===== src/rtl/ins_loader_pkg.sv =====
// Shared definitions for the UART instruction loader: receiver states,
// default timing parameters and the instruction-memory geometry.
package ins_loader_pkg;

    // Receiver frame states
    typedef enum logic [1:0] {
        IDLE  = 2'd0,
        START = 2'd1,
        DATA  = 2'd2,
        STOP  = 2'd3
    } rx_state_t;

    // 50 MHz system clock, 115200 baud
    localparam int DEF_CLKS_PER_BIT = 434;
    // 100 ms of idle line between bytes of one word
    localparam int DEF_TIMEOUT_CYC  = 5_000_000;
    // Instruction memory depth in 32-bit words
    localparam int IMEM_WORDS       = 256;
    localparam int WIDX_W           = $clog2(IMEM_WORDS);

    // Word index to byte address; the upper bits stay zero so the address
    // wraps together with the word index.
    function automatic logic [31:0] word_to_addr(input logic [WIDX_W-1:0] idx);
        return {{(32-WIDX_W-2){1'b0}}, idx, 2'b00};
    endfunction

endpackage


===== src/rtl/ins_loader_uart_rx.sv =====
// 8N1 UART receiver: two-flop input synchronizer, start-edge detection,
// mid-bit sampling, one-cycle byte-valid and framing-error pulses.
module uart_rx
    import ins_loader_pkg::*;
#(
    parameter int CLKS_PER_BIT = DEF_CLKS_PER_BIT
) (
    input  logic       clk,
    input  logic       rst_n,
    input  logic       clr,
    input  logic       rxd,
    output logic [7:0] data,
    output logic       data_vld,
    output logic       frm_err,
    output logic       busy
);

    localparam int HALF_BIT = (CLKS_PER_BIT / 2 > 0) ? CLKS_PER_BIT / 2 : 1;
    localparam int CNT_W    = $clog2(CLKS_PER_BIT + 1);
    localparam logic [CNT_W-1:0] BIT_LAST  = CNT_W'(CLKS_PER_BIT - 1);
    localparam logic [CNT_W-1:0] HALF_LAST = CNT_W'(HALF_BIT - 1);

    rx_state_t        state;
    rx_state_t        state_nxt;
    logic             rxd_meta;
    logic             rxd_sync;
    logic             rxd_prev;
    logic [CNT_W-1:0] cnt;
    logic [CNT_W-1:0] cnt_nxt;
    logic [2:0]       bit_idx;
    logic [2:0]       bit_idx_nxt;
    logic [7:0]       shreg;
    logic [7:0]       shreg_nxt;

    // Synchronize the asynchronous line and keep one extra flop for edge detection
    always_ff @(posedge clk or negedge rst_n) begin
        if (!rst_n) begin
            rxd_meta <= 1'b1;
            rxd_sync <= 1'b1;
            rxd_prev <= 1'b1;
        end else begin
            rxd_meta <= rxd;
            rxd_sync <= rxd_meta;
            rxd_prev <= rxd_sync;
        end
    end

    // Receiver state, bit-timing counter, bit index and shift register
    always_ff @(posedge clk or negedge rst_n) begin
        if (!rst_n) begin
            state   <= IDLE;
            cnt     <= '0;
            bit_idx <= '0;
            shreg   <= '0;
        end else begin
            state   <= state_nxt;
            cnt     <= cnt_nxt;
            bit_idx <= bit_idx_nxt;
            shreg   <= shreg_nxt;
        end
    end

    // Next-state logic: sample mid-bit, pulse valid or error on the stop bit
    always_comb begin
        state_nxt   = state;
        cnt_nxt     = cnt;
        bit_idx_nxt = bit_idx;
        shreg_nxt   = shreg;
        data_vld    = 1'b0;
        frm_err     = 1'b0;
        case (state)
            IDLE: begin
                cnt_nxt     = '0;
                bit_idx_nxt = '0;
                if (rxd_prev && !rxd_sync) begin
                    state_nxt = START;
                end
            end
            START: begin
                if (cnt == HALF_LAST) begin
                    cnt_nxt   = '0;
                    // A line that is high again by mid start bit was a glitch
                    state_nxt = rxd_sync ? IDLE : DATA;
                end else begin
                    cnt_nxt = cnt + 1'b1;
                end
            end
            DATA: begin
                if (cnt == BIT_LAST) begin
                    cnt_nxt     = '0;
                    shreg_nxt   = {rxd_sync, shreg[7:1]};
                    bit_idx_nxt = bit_idx + 3'd1;
                    if (bit_idx == 3'd7) begin
                        state_nxt = STOP;
                    end
                end else begin
                    cnt_nxt = cnt + 1'b1;
                end
            end
            STOP: begin
                if (cnt == BIT_LAST) begin
                    cnt_nxt   = '0;
                    state_nxt = IDLE;
                    data_vld  = rxd_sync;
                    frm_err   = !rxd_sync;
                end else begin
                    cnt_nxt = cnt + 1'b1;
                end
            end
            default: begin
                state_nxt = IDLE;
            end
        endcase
        // Disabled loader: abandon any frame in flight and report nothing
        if (clr) begin
            state_nxt   = IDLE;
            cnt_nxt     = '0;
            bit_idx_nxt = '0;
            data_vld    = 1'b0;
            frm_err     = 1'b0;
        end
    end

    assign data = shreg;
    assign busy = (state != IDLE);

endmodule


===== src/rtl/ins_loader.sv =====
// UART instruction loader: gathers four received bytes big-endian into a
// 32-bit word and writes it to consecutive instruction-memory addresses.
module ins_loader
    import ins_loader_pkg::*;
#(
    parameter int CLKS_PER_BIT = DEF_CLKS_PER_BIT,
    parameter int TIMEOUT_CYC  = DEF_TIMEOUT_CYC
) (
    input  logic        CLK,
    input  logic        nRST,
    input  logic        EN,
    input  logic        RXD,
    output logic [31:0] W_Ins,
    output logic [31:0] W_ADDR,
    output logic        WE,
    output logic        BUSY,
    output logic        ERR,
    output logic [7:0]  WCOUNT
);

    localparam int TO_W = $clog2(TIMEOUT_CYC + 1);
    localparam logic [TO_W-1:0] TO_LAST = TO_W'(TIMEOUT_CYC - 1);

    logic [7:0]        rx_byte_p0;
    logic              rx_vld_p0;
    logic              rx_err_p0;
    logic              rx_busy;
    logic              byte_acc;
    logic [1:0]        byte_idx;
    logic [23:0]       word_buf;
    logic [TO_W-1:0]   to_cnt;
    logic [WIDX_W-1:0] word_idx;
    logic              vld_p1;
    logic [31:0]       ins_p1;
    logic              err_q;

    uart_rx #(
        .CLKS_PER_BIT(CLKS_PER_BIT)
    ) u_rx (
        .clk      (CLK),
        .rst_n    (nRST),
        .clr      (!EN),
        .rxd      (RXD),
        .data     (rx_byte_p0),
        .data_vld (rx_vld_p0),
        .frm_err  (rx_err_p0),
        .busy     (rx_busy)
    );

    // Stage p0: a received byte is only taken while the loader is enabled
    assign byte_acc = rx_vld_p0 && EN;

    // Byte index, inter-byte timeout, sticky error, write strobe and word index
    always_ff @(posedge CLK or negedge nRST) begin
        if (!nRST) begin
            byte_idx <= '0;
            to_cnt   <= '0;
            err_q    <= 1'b0;
            vld_p1   <= 1'b0;
            word_idx <= '0;
        end else if (!EN) begin
            byte_idx <= '0;
            to_cnt   <= '0;
            err_q    <= 1'b0;
            vld_p1   <= 1'b0;
            word_idx <= '0;
        end else begin
            vld_p1 <= 1'b0;
            // Address advances the cycle after the strobe so it is stable during WE
            if (vld_p1) begin
                word_idx <= word_idx + 1'b1;
            end
            if (byte_acc) begin
                to_cnt   <= '0;
                byte_idx <= byte_idx + 2'd1;
                if (byte_idx == 2'd3) begin
                    vld_p1 <= 1'b1;
                end
            end else if (byte_idx != 2'd0) begin
                if (to_cnt == TO_LAST) begin
                    // Stale partial word: drop it, keep the write address
                    byte_idx <= '0;
                    to_cnt   <= '0;
                    err_q    <= 1'b1;
                end else begin
                    to_cnt <= to_cnt + 1'b1;
                end
            end else begin
                to_cnt <= '0;
            end
            if (rx_err_p0) begin
                err_q <= 1'b1;
            end
        end
    end

    // Collect the leading three bytes of a word, oldest ending up in the top byte
    always_ff @(posedge CLK) begin
        if (byte_acc) begin
            word_buf <= {word_buf[15:0], rx_byte_p0};
        end
    end

    // Stage p1: the completed word is published only together with its strobe
    always_ff @(posedge CLK or negedge nRST) begin
        if (!nRST) begin
            ins_p1 <= '0;
        end else if (byte_acc && (byte_idx == 2'd3)) begin
            ins_p1 <= {word_buf, rx_byte_p0};
        end
    end

    assign W_Ins  = ins_p1;
    assign WE     = vld_p1 && EN;
    assign W_ADDR = word_to_addr(word_idx);
    assign WCOUNT = word_idx;
    assign BUSY   = rx_busy || (byte_idx != 2'd0);
    assign ERR    = err_q;

endmodule

===== config.mk =====
export PLATFORM = asap7
export DESIGN_NAME = ins_loader
export DESIGN_NICKNAME = d
export VERILOG_FILES = /design/src/rtl/ins_loader_pkg.sv /design/src/rtl/ins_loader_uart_rx.sv /design/src/rtl/ins_loader.sv
export SDC_FILE = /design/constraint.sdc
export NUM_CORES = 1
export LEC_CHECK = 0
export ABC_AREA = 0
export BUFFER_PORTS_ARGS = -buffer_cell BUFx2_ASAP7_75t_R
export CAP_MARGIN = 40
export CORE_AREA = 1 1 12.7 12.9
export CORNER = BC
export CTS_BUF_LIST = BUFx4_ASAP7_75t_R BUFx8_ASAP7_75t_R
export DETAILED_ROUTE_END_ITERATION = 10
export DIE_AREA = 0 0 13.7 13.9
export PLACE_DENSITY = 0.82
export SETUP_SLACK_MARGIN = 40.0
export SLEW_MARGIN = 10
export SYNTH_ARGS = -nofsm -noshare
export SYNTH_HDL_FRONTEND = slang
export SYNTH_SLANG_ARGS = --single-unit

===== constraint.sdc =====
# times in ps, capacitances in fF
create_clock -name CLK -period 445 [get_ports CLK]
set_clock_uncertainty 15 [all_clocks]
set_input_delay 66.75 -clock CLK [delete_from_list [all_inputs] [get_ports CLK]]
set_output_delay 66.75 -clock CLK [all_outputs]
set_load 0.5 [all_outputs]

---- Yosys cells after proc, flatten, opt, wreduce, memory -nomap -nowiden ----
Cells that the tools add are included.
storage, ports and cells
  memories ................................ 0
  register bits ........................... 116
  bits in read-only memories .............. 0
  output and inout bits ................... 75
  bits in writable memories ............... 0
  latch bits .............................. 0
operators by class
  add/subtract/negate cells ............... 5
  $lt $le $gt $ge ......................... 0
  bitwise gates (word level) .............. 0
  mux-type cells .......................... 39
  equal/unequal tests ..................... 20
  reductions and logical operators ........ 15
  divide/modulo/power cells ............... 0
  shift operators ......................... 0
  $mul .................................... 0
operators by type and width
  kind                                                    count
  two-way mux 23 bit                                      4
  two-way mux 9 bit                                       3
  case mux 9 bit (3 select lines)                         1
  adder 23 x 1 -> 23 bit (second input constant)          1
  equality test 23 bit (second input constant)            1
  two-way mux 2 bit                                       11
  two-way mux 8 bit                                       2
  inequality test 3 x 1 -> 1 bit (second input constant)  5
  inequality test 3 x 2 -> 1 bit (second input constant)  5
  two-way mux 1 bit                                       14
  adder 9 x 1 -> 9 bit (second input constant)            1
  equality test 9 x 8 -> 1 bit (second input constant)    1
  equality test 9 bit (second input constant)             1
  adder 8 x 1 -> 8 bit (second input constant)            1
  case mux 2 bit (4 select lines)                         1
  equality test 2 bit (second input constant)             3
  two-way mux 3 bit                                       2
  case mux 3 bit (2 select lines)                         1
  AND reduction 2 bit                                     3
  AND reduction 5 bit                                     1
  logical AND 1 bit                                       4
  nonzero test 2 bit                                      2
  adder 3 x 1 -> 3 bit (second input constant)            1
  equality test 3 bit (second input constant)             1
  9 further kinds                                         9

---- Longest topological paths before layout ----
Gate-level depths: netlist (run 1).
  depth after elaboration ................. 8
  gate-level depth with buffers ........... 7
  depth with buffers taken out ............ 5

---- By module ----
Synthesis (run 1) repeated with hierarchy kept, for this count alone.
unflattened totals
  cells, all modules ...................... 553
  area, all modules ....................... 79.986 µm²
by module, submodules not included
  module      instances  area each (µm²)  cells an instance  seq. area each (µm²)
  ins_loader  1          60.580           420                32.397
  uart_rx     1          19.406           133                9.477

---- Worst setup path after synthesis (run 1) ----
Ideal clock, no wire load.
  path type ............................... register to register
  start point ............................. register to_cnt[0]
  end point ............................... register to_cnt[21]
  cell stages (with the launch flop) ...... 7
  data required time ...................... 415.5 ps
  slack ................................... 203.6 ps
  data arrival time ....................... 211.9 ps
  cell sequence ........................... DFFASRHQNx1 OR5x1 BUFx3 OR3x1 OR4x1 XOR2x2 AND2x4
on the way
  cells in the longest elaborated chain, start to end .. 5
ends and longest elaborated chain
  element                                                                RTL line                            text
  start, declared                                                        ins_loader.sv:31                    logic [TO_W-1:0] to_cnt;
  start signal, assigned                                                 ins_loader.sv:86                    to_cnt <= to_cnt + 1'b1;
  adder 23 x 1 -> 23 bit / equality test 23 bit (equally long branches)  ins_loader.sv:86, ins_loader.sv:80
  two-way mux 23 bit (*)                                                 ins_loader.sv:80                    if (to_cnt == TO_LAST) begin
  two-way mux 23 bit (*)                                                 ins_loader.sv:79                    end else if (byte_idx != 2'd0) begin
  two-way mux 23 bit (*)                                                 ins_loader.sv:73                    if (byte_acc) begin
  two-way mux 23 bit (*)                                                 ins_loader.sv:61                    end else if (!EN) begin
Mark *: on every way between the ends. The rest lies on a longest branch, timed or not.
A chain may end at the register's enable or synchronous reset.

---- Worst setup path in the final report (run 1) ----
  start point ............................. register u_rx.cnt[1]
  end point ............................... register ins_p1[26] (netlist: W_Ins[26])
on the way
  cells in the longest elaborated chain, start to end .. 6
ends and longest elaborated chain
  element                 RTL line                   text
  start, declared         ins_loader_uart_rx.sv:28   logic [CNT_W-1:0] cnt;
  start signal, assigned  ins_loader_uart_rx.sv:57   cnt <= cnt_nxt;
  equality test 9 bit     ins_loader_uart_rx.sv:101  if (cnt == BIT_LAST) begin
  two-way mux 1 bit       ins_loader_uart_rx.sv:101
  two-way mux 1 bit       ins_loader_uart_rx.sv:71   case (state)
  two-way mux 1 bit       ins_loader_uart_rx.sv:115  if (clr) begin
  logical AND 1 bit       ins_loader.sv:51           assign byte_acc = rx_vld_p0 && EN;
  logical AND 1 bit       ins_loader.sv:108          end else if (byte_acc && (byte_idx == 2'd3)) begin
  end signal, assigned    ins_loader.sv:109          ins_p1 <= {word_buf, rx_byte_p0};
  end, declared           ins_loader.sv:34           logic [31:0] ins_p1;
No other way between the ends.

==> results.cfg, run 1 <==
[synth]
synth_area_leaders = DFFASRHQNx1 (44%), AOI21x1 (9.3%), DFFHQNx1 (8.7%)
ys_seq_area_share_pct = 52.30
synth_warnings = 1
synth_top_cell_by_area = DFFASRHQNx1
synthesis.area_um2 = 80.06
ys_seq_elements = 116
avgSynthCellArea_um2 = 0.1477
synth.distinct_cells = 33
synth_top_area_share_pct = 43.56
synthCells = 542

[place]
dp_hpwl_um = 944
port_buffers = 54
place.gp.congestion = 0.5177

[final_layout]
syn_to_final_growth_pct = 15.90
ff_latch_area_um2 = 41.87
nets = 685
diodes = 0
drive_above_1_share_pct = 30.69
fillCellCount = 676
multi_input_area_um2 = 31.48

[sta]
fmax_ghz = 3.386
period_share_pct = 66.37
drv_slew = 0
hold_violations = 0
setup_violations = 0
setup_tns_ps = 0
min_period_ps = 295.4
max_slew_margin_pct = 51.42
rsz0062_at_grt = no
timing.hold.ws_ps = 5.586
tightest_slew_ps = 155.5

[grt]
grt-ovfl-total = 0
grt_pass1_vias = 4796
track_usage_pct = 8.980
grt_max_degree = 56
grt_pass1_wl_um = 2241

[drt]
dr.pass1.iters = 4
wl_m2_um = 492
via_count = 4980
wl_m4_um = 110
wirelength_um = 1314
drt-vias-per-instance = 6.385
drc = 0
dr_wl_m3_um = 672
postRouteAntennaNets = 0
drtIter0Drc = 171
post_drt_wl_per_cell_um = 1.685

[clock_network]
cts_tree = done
path_clk_slew_ps = 12
htree_num_levels = 4
root_buffer = BUFx4
post_cts_resized = 0
cts_sinks = 116
clk_latency_ps = 58
cts_buffers = 17
clock_path_buffers = 2

[power]
power_leakage_uw = 0.05046
power.density_mw_per_mm2 = 7474
ir_worst_vdd_uv = 3284

[worst_setup_path]
cp-endpoint = W_Ins[26]
worstPathArrival_ps = 320
path_max_fanout = 32
cp.required_ps = 470
r2r_start = u_rx.cnt[1]
critPathCaptureType = register
criticalPathCategory = register to register
critPathLaunchType = register
r2r_end = W_Ins[26]
startpoint = u_rx.cnt[1]
reg2reg_depth = 6
reg2reg_slack_ps = 150

[run]
cap_viol_max_count = 0

[worst_hold_path]
hold_path_depth = 2
holdCritPathClass = input pin to register

[floorplan]
core_area_um2 = 135.4
die_h_um = 13.90
initial_core_util_pct = 59.12
io_pins = 79
die_w_um = 13.70
die_area_um2 = 190.4
rows = 43

[run_status]
status = finished clean
==> critical path: stages, from the launching register on <==
cell and delay (ps):
DFFASRHQNx1 58, NAND2x1 22, OR3x1 28, OR3x1 61
NOR2x1 21, BUFx3 44, AOI21x1 18
==> how the worst min path moves through the flow <==
stage / start / to / slack [ps]
2_1_floorplan: u_rx.rxd_meta / u_rx.rxd_sync / 16
3_3_place_gp: u_rx.rxd_meta / u_rx.rxd_sync / 17
3_5_place_dp: u_rx.rxd_meta / u_rx.rxd_sync / 17
4_1_cts: RXD / u_rx.rxd_meta / 3
5_1_grt: RXD / u_rx.rxd_meta / 2
6_report: RXD / u_rx.rxd_meta / 6
==> synthesized netlist by cell type <==
| library cell | instances |
|---|---|
| OR4x1 | 11 |
| BUFx4f | 1 |
| BUFx6f | 1 |
| AOI211x1 | 1 |
| AND2x4 | 5 |
| AOI21x1 | 64 |
| NOR3x1 | 1 |
| AND3x2 | 15 |
| OA21x2 | 3 |
| XOR2x2 | 5 |
| BUFx2 | 50 |
| INVx1 | 60 |
| OA211x2 | 5 |
| NAND3x1 | 1 |
| NOR2x1 | 10 |
| AND2x2 | 76 |
| DFFHQNx1 | 24 |
| DFFASRHQNx1 | 92 |
| AO21x1 | 6 |
| AO32x1 | 2 |
| XNOR2x2 | 3 |
| AO22x1 | 1 |
| BUFx3 | 1 |
| TIELOx1 | 1 |
| AND4x1 | 5 |
| TIEHIx1 | 1 |
| OR2x2 | 10 |
| OR3x1 | 25 |
| NAND2x1 | 28 |
| OR5x1 | 5 |
| AND5x1 | 4 |
| AND3x1 | 15 |
| OAI21x1 | 10 |
==> power breakdown <==
part	switching, µW	leakage, µW	internal [µW]	total (µW)
sequential	1.99	0.0132	288	290
clock	168	0.00367	213	381
combinational	18.5	0.0336	4.66	23.2
total	188	0.0505	505	694
==> per-stage QoR <==
step / instances / cell area [µm²] / utilization, % / total power, µW / worst slack [ps]
after floorplan: 656 / 85.05 / - / 315.2 / 203.6
after global placement: 745 / 87.73 / 64.78 / 318.3 / 124.7
after detailed placement: 746 / 87.99 / 64.98 / 318.6 / 121.1
after CTS: 779 / 92.47 / 68.28 / 695.4 / 152.2
after global routing: 780 / 92.79 / 68.52 / 711.3 / 137.2
final: 780 / 92.79 / 68.52 / 693.5 / 149.6
==> routing by layer <==
metal	part of all wire (%)	vias up	track usage (%)
M1	-	1903	-
M2	37	2713	19.87
M3	51	304	18.09
M4	8.4	60	3.303
M5	3.0	0	2.911
M6	0	0	0
M7	0	-	0
==> layout by cell type, fill, tap and decap left out, types with 6 or more instances in the layout <==
cell type    Yosys  routed
DFFHQNx1        24      24
AO21x1           6       6
TIEHIx1          1      92
BUFx2           50      55
NAND2x1         28      28
OR4x1           11      11
AND2x2          76      76
AND3x2          15      15
OR2x2           10      10
BUFx8            0      18
AOI21x1         64      64
TIELOx1          1      24
INVx1           60      60
NOR2x1          10      10
OAI21x1         10      10
OR3x1           25      25
AND3x1          15      15
DFFASRHQNx1     92      92
==> layout make-up <==
| class | count | share of cell area (%) |
|---|---|---|
| clock buffer | 21 | 3.724 |
| clock inverter | 11 | 1.021 |
| inverter | 60 | 2.828 |
| multi-input combinational | 311 | 33.93 |
| sequential | 116 | 45.13 |
| tap | 86 | 2.703 |
| tie | 116 | 5.468 |
| timing repair buffer | 59 | 5.201 |
==> flip-flops by register name (all words and copies together), names as in the netlist <==
signal / count
u_rx.data: 8
u_rx.cnt: 9
vld_p1: 1
ERR: 1
byte_idx: 2
u_rx.rxd_prev: 1
u_rx.rxd_meta: 1
WCOUNT: 8
W_Ins: 32
u_rx.rxd_sync: 1
to_cnt: 23
word_buf: 24
u_rx.bit_idx: 3
u_rx.state: 2
==> what timing repair did <==
action | CTS | global route
hold buffers | 1 | 0
endpoints found under the hold margin | 1 | 0
setup buffers | 0 | 0
==> logic make-up (layout without fill, tap and decap cells) <==
logic type,count (synthesis),in the layout,synth area share [%]
AO/OA/AOI/OAI,92,92,13.22
XOR/XNOR,8,8,1.603
buffers and inverters,113,151,8.268
flip-flops,116,116,52.30
other,2,116,0.1093
AND/OR/NAND/NOR,211,211,24.49
(Power assumes the default switching activity.)
==> run 2, diff against run 1 <==
==> constraint.sdc (replaced) <==
# times in ps, capacitances in fF
create_clock -name CLK -period 305 [get_ports CLK]
set_clock_uncertainty 15 [all_clocks]
set_input_delay 45.75 -clock CLK [delete_from_list [all_inputs] [get_ports CLK]]
set_output_delay 45.75 -clock CLK [all_outputs]
set_load 0.5 [all_outputs]
==> run 2 against run 1 <==
Effect of this change:
- worst setup slack got worse by 100 ps
- largest power group unchanged
- register-to-register slack got worse by 100 ps
- via count rose by 0.66%
- largest cell class unchanged
- power rose by 47%
- first-iteration DRC count fell by 32%
- critical path type unchanged
- combinational power rose by 57%
==> results.cfg, run 2 (synthesized netlist as in run 1, its figures left out) <==
[run_status]
status = finished clean

[worst_setup_path]
cp_common_cell = OR5x1
crit_family = simple AND/OR/NAND/NOR gates
r2r_start = to_cnt[0]
cp.required_ps = 332
critPathLaunchType = register
crit_chain = OR5x1, BUFx3, OR3x1, OR5x1, XOR2x2, AND2x4
reg2reg_slack_ps = 49
path_max_fanout = 6
r2r_end = to_cnt[17]
crit_buf_inv = 1
worstPathArrival_ps = 283
cpPeakStageDelay_ps = 55
critPathCaptureType = register
criticalPathCategory = register to register
crit_path_top_delay_cell = DFFASRHQNx1
reg2reg_depth = 6
worstSetupPathDepth = 6

[clock_network]
htree_num_levels = 4
cts_buffers = 17
cts_tree = done
path_clk_slew_ps = 12
cts_sinks = 116
clk_latency_ps = 57
root_buffer = BUFx4
clock_path_buffers = 2

[final_layout]
multi_input_area_um2 = 31.49
largest_reg_flops = 32
fillCellCount = 708
nets = 698
drive_above_1_share_pct = 32.11
layout_common_cells = DFFASRHQNx1 (92), TIEHIx1 (92), AND2x2 (76)
ff_latch_area_um2 = 41.87
diodes = 0
layout.cells.non_filler = 793
syn_to_final_growth_pct = 17.21
postLayoutCoreUtil_pct = 69.29
fin_area_um2 = 93.84

[place]
place.gp.congestion = 0.5362
placed_area_um2 = 88.84
dp.cells = 755
dp_hpwl_um = 948.7
port_buffers = 54

[drt]
drt-vias-per-instance = 6.322
wl_m4_um = 95
postRouteAntennaNets = 0
wirelength_um = 1307
wl_m2_um = 495
dr_wl_m3_um = 673
via_count = 5013
drtIter0Drc = 116
post_drt_wl_per_cell_um = 1.648
dr.pass1.iters = 4
drc = 0

[power]
power.density_mw_per_mm2 = 10860
ir_worst_vdd_uv = 5475
power_leakage_uw = 0.05194

[worst_hold_path]
holdCritPathClass = input pin to asynchronous set/reset pin

[grt]
grt_pass1_vias = 4770
grt_max_degree = 36
grt-ovfl-total = 0
track_usage_pct = 8.760
grt_pass1_wl_um = 2212

[sta]
setup_violations = 0
tightest_slew_ps = 114.4
hold_violations = 0
timing.hold.ws_ps = 1.472
min_period_ps = 256.3
drv_slew = 0
max_slew_margin_pct = 64.26
setup_tns_ps = 0
period_share_pct = 84.02
rsz0062_at_grt = no
fmax_ghz = 3.902

[floorplan]
rows = 43
initial_core_util_pct = 59.12
io_pins = 79
die_w_um = 13.70
die_area_um2 = 190.4
die_h_um = 13.90
core_area_um2 = 135.4

[run]
cap_viol_max_count = 0
-- run 2: power by group --
part / leakage (µW) / internal [µW] / total (µW) / switching [µW]
clock network: 0.00373 / 317 / 562 / 245
logic: 0.0351 / 7.40 / 36.4 / 29.0
registers: 0.0132 / 420 / 421 / 1.14
-- run 2: how the worst max path moves through the flow --
stage	start	end	slack, ps
6_report	to_cnt[0]	to_cnt[17]	49
5_1_grt	to_cnt[0]	to_cnt[21]	43
4_1_cts	u_rx.cnt[6]	to_cnt[13]	41
3_5_place_dp	u_rx.cnt[6]	to_cnt[13]	44
3_3_place_gp	u_rx.cnt[6]	to_cnt[13]	48
2_1_floorplan	to_cnt[0]	to_cnt[21]	64
-- run 2: worst reg2reg max path: stages (launching register included) --
cell and delay [ps]:
DFFASRHQNx1 55, OR5x1 39, BUFx3 19, OR3x1 33
OR5x1 40, XOR2x2 28, AND2x4 13
-- run 2: cell type report --
| class | count | area share [%] |
|---|---|---|
| Inverter | 60 | 2.797 |
| Multi-Input combinational cell | 311 | 33.56 |
| Tap cell | 86 | 2.672 |
| Clock inverter | 11 | 0.9944 |
| Clock buffer | 21 | 3.760 |
| Timing Repair Buffer | 72 | 6.184 |
| Sequential cell | 116 | 44.62 |
| Tie cell | 116 | 5.407 |
-- run 2: timing repair --
action / CTS / global route
hold buffers: 4 / 0
setup buffers: 0 / 2
hold endpoints to repair: 25 / 0
resized for setup: 0 / 1
setup endpoints to repair: 0 / 11
-- run 2: metrics by stage --
stage	power, µW	setup WS (ps)
global placement	466.2	47.96
finish	1019	48.75
detailed placement	466.5	44.16
CTS	1024	41.45
global route	1046	42.86
floorplan	459.9	63.60
-- run 2: routing by layer --
metal  global-route usage, %  share of wire, %  up-vias
M1                         -                 -     1929
M2                     19.52                38     2747
M3                     17.79                51      275
M4                     2.524               7.3       62
M5                     3.237               3.3        0
M6                         0                 0        0
M7                         0                 0        -
==> run 3, diff against run 2 <==
--- a/config.mk
+++ b/config.mk
@@ -8,12 +8,12 @@
 export ABC_AREA = 0
 export BUFFER_PORTS_ARGS = -buffer_cell BUFx2_ASAP7_75t_R
 export CAP_MARGIN = 40
-export CORE_AREA = 1 1 12.7 12.9
+export CORE_AREA = 1 1 13.3 13.5
 export CORNER = BC
 export CTS_BUF_LIST = BUFx4_ASAP7_75t_R BUFx8_ASAP7_75t_R
 export DETAILED_ROUTE_END_ITERATION = 10
-export DIE_AREA = 0 0 13.7 13.9
-export PLACE_DENSITY = 0.82
+export DIE_AREA = 0 0 14.3 14.5
+export PLACE_DENSITY = 0.79
 export SETUP_SLACK_MARGIN = 40.0
 export SLEW_MARGIN = 10
 export SYNTH_ARGS = -nofsm -noshare
==> constraint.sdc (replaced) <==
# times in ps, capacitances in fF
create_clock -name CLK -period 210 [get_ports CLK]
set_clock_uncertainty 15 [all_clocks]
set_input_delay 31.5 -clock CLK [delete_from_list [all_inputs] [get_ports CLK]]
set_output_delay 31.5 -clock CLK [all_outputs]
set_load 0.5 [all_outputs]
==> run 3 against run 2 <==
Effect of this change:
- the flow now finishes with violations (setup timing)
- sequential share of layout area shrank 7.2 points
- clock power grew 41%
- largest power group unchanged
- die area grew 8.9%
- critical path depth is the same
- wire length grew 37%
- final area grew 19%
- worst setup slack lost 62 ps
- first-iteration DRC count grew 60%
- non-clock buffer count grew 139
==> results.cfg, run 3 (synthesized netlist as in run 1, its figures left out) <==
[final_layout]
nets = 838
drive_above_1_share_pct = 46.52
layout_commonest_cell = BUFx3
largest_reg_flops = 32
diodes = 0
layout.cells.non_filler = 939
layout_common_cells = BUFx3 (172), DFFASRHQNx1 (92), TIEHIx1 (92)
syn_to_final_growth_pct = 39.94

[sta]
drv_slew = 0
max_slew_margin_pct = 77.62
tightest_slew_ps = 71.63
fmax_ghz = 4.483
setup_violations = 83
period_share_pct = 106.2
rsz0062_at_grt = yes
setup_slack_ps = -13.05
hold_violations = 0
min_period_ps = 223.0

[worst_setup_path]
cp.required_ps = 237
criticalPathCategory = register to register
crit_path_top_delay_cell = OR4x2
cpPeakStageDelay_ps = 47
worstPathArrival_ps = 250
path_max_fanout = 9
crit_chain = INVx1, OR5x1, OR4x2, BUFx6f, AND2x4, AOI21x1
critPathCaptureType = register
critPathLaunchType = register

[drt]
postRouteAntennaNets = 0
drt-vias-per-instance = 6.329
post_drt_wl_per_cell_um = 1.914
wl_m2_um = 576
drtIter0Drc = 186
wirelength_um = 1797
dr.pass1.iters = 4
highest_layer = M5
via_count = 5943
dr_wl_m3_um = 1002
drc = 0
wl_m4_um = 164

[floorplan]
rows = 46
core_area_um2 = 152.2
die_w_um = 14.30
io_pins = 79
die_h_um = 14.50
initial_core_util_pct = 52.59
die_area_um2 = 207.4

[power]
pwr-share-clk_pct = 53.9
p_sw_uw = 439.3
combPwrFrac_pct = 4.5
ir_worst_vdd_uv = 5349
intPower_uw = 1029
power_uw = 1468
power.density_mw_per_mm2 = 13100
seqPwrFrac_pct = 41.6
power_leakage_uw = 0.08053
swShare_pct = 29.92

[clock_network]
path_clk_slew_ps = 13
cts_tree = done
clk_latency_ps = 58
cts_buffers = 17
root_buffer = BUFx4
cts_sinks = 116
clock_path_buffers = 2
htree_num_levels = 4

[worst_hold_path]
holdCritPathClass = input pin to register

[place]
port_buffers = 54
place.gp.congestion = 0.5863
dp.cells = 825
dp_hpwl_um = 1123

[run]
cap_viol_max_count = 0

[grt]
grt_pass1_vias = 5564
grt-ovfl-total = 0
track_usage_pct = 10.10
grt_pass1_wl_um = 2701
grt_max_degree = 31

[run_status]
violations = setup timing
status = finished, violations left
## run 3: cell count changes in the layout (fill, tap and decap cells not counted), moves of 4 or more
cell and delta:
AND2x2 -56, AND2x4 +56, BUFx2 -45, BUFx3 +164, BUFx6f +20, INVx1 -11, INVx2 +7, INVx3 +4
INVx5 +6, NAND2x2 +4, OR3x1 -5, OR3x2 +5
## run 3: path summary, 6_finish.rpt
check,start,endpoint,slack [ps],depth (start not counted)
worst max-delay path,u_rx.cnt[6],W_Ins[6],-13,6
worst min-delay path,RXD,u_rx.rxd_meta,4,5
worst max register to register,u_rx.cnt[6],W_Ins[6],-13,6
worst min register to register,u_rx.rxd_meta,u_rx.rxd_sync,15,1
max in group asynchronous,nRST,u_rx.cnt[2],129,5
min in group asynchronous,nRST,u_rx.cnt[3],14,5
## run 3: stage by stage
stage / setup WS, ps / util (%) / hold WS [ps] / TNS (ps) / cell area (µm²)
after floorplan: -26.38 / - / -9.292 / -854.8 / 89.00
after global placement: -5.777 / 64.51 / 16.06 / -88.73 / 98.21
after detailed placement: -8.564 / 64.51 / 16.94 / -167.7 / 98.21
after CTS: -11.99 / 72.01 / 2.629 / -436.1 / 109.6
after global routing: -16.86 / 73.59 / 0.7374 / -1179 / 112.0
final: -13.05 / 73.59 / 4.124 / -832.0 / 112.0
## run 3: power by group through the flow
stage	Sequential [µW]	Clock [µW]	Combinational, µW
after floorplan	627	0	41.7
after global placement	627	0	54.2
after detailed placement	627	0	54.9
after CTS	611	789	62.7
after global routing	610	824	70.5
final	610	791	66.2
## run 3: layer usage
layer  track usage (%)  vias to the layer above
M7                   0                        -
M6                   0                        0
M5               2.933                        0
M4               2.999                       68
M3               21.59                      386
M2               21.68                     3279
M1                   -                     2210
## run 3: critical path: cells and delay by family (launching register included)
| family | cells | cell delay [ps] |
|---|---|---|
| and+or+nand+nor | 3 | 105 |
| DFF | 1 | 44 |
| buffers and inverters | 2 | 32 |
| AOI/OAI and AO/OA | 1 | 8 |
## run 3: repair_timing
action,CTS,global route
setup buffers,51,17
resized for setup,77,32
hold endpoints to repair,31,0
cloned,2,2
hold buffers,10,0
pin swaps,32,26
setup endpoints to repair,159,160
## run 3: final cells by class
class	count	area, µm²
inverters	60	2.829
multi-input cells	312	35.56
flip-flops and latches	116	41.87
repair buffers	211	19.79
clock buffers	17	2.901
fillers	636	40.21
clock inverters	15	1.327
tie cells	116	5.074
well taps	92	2.683
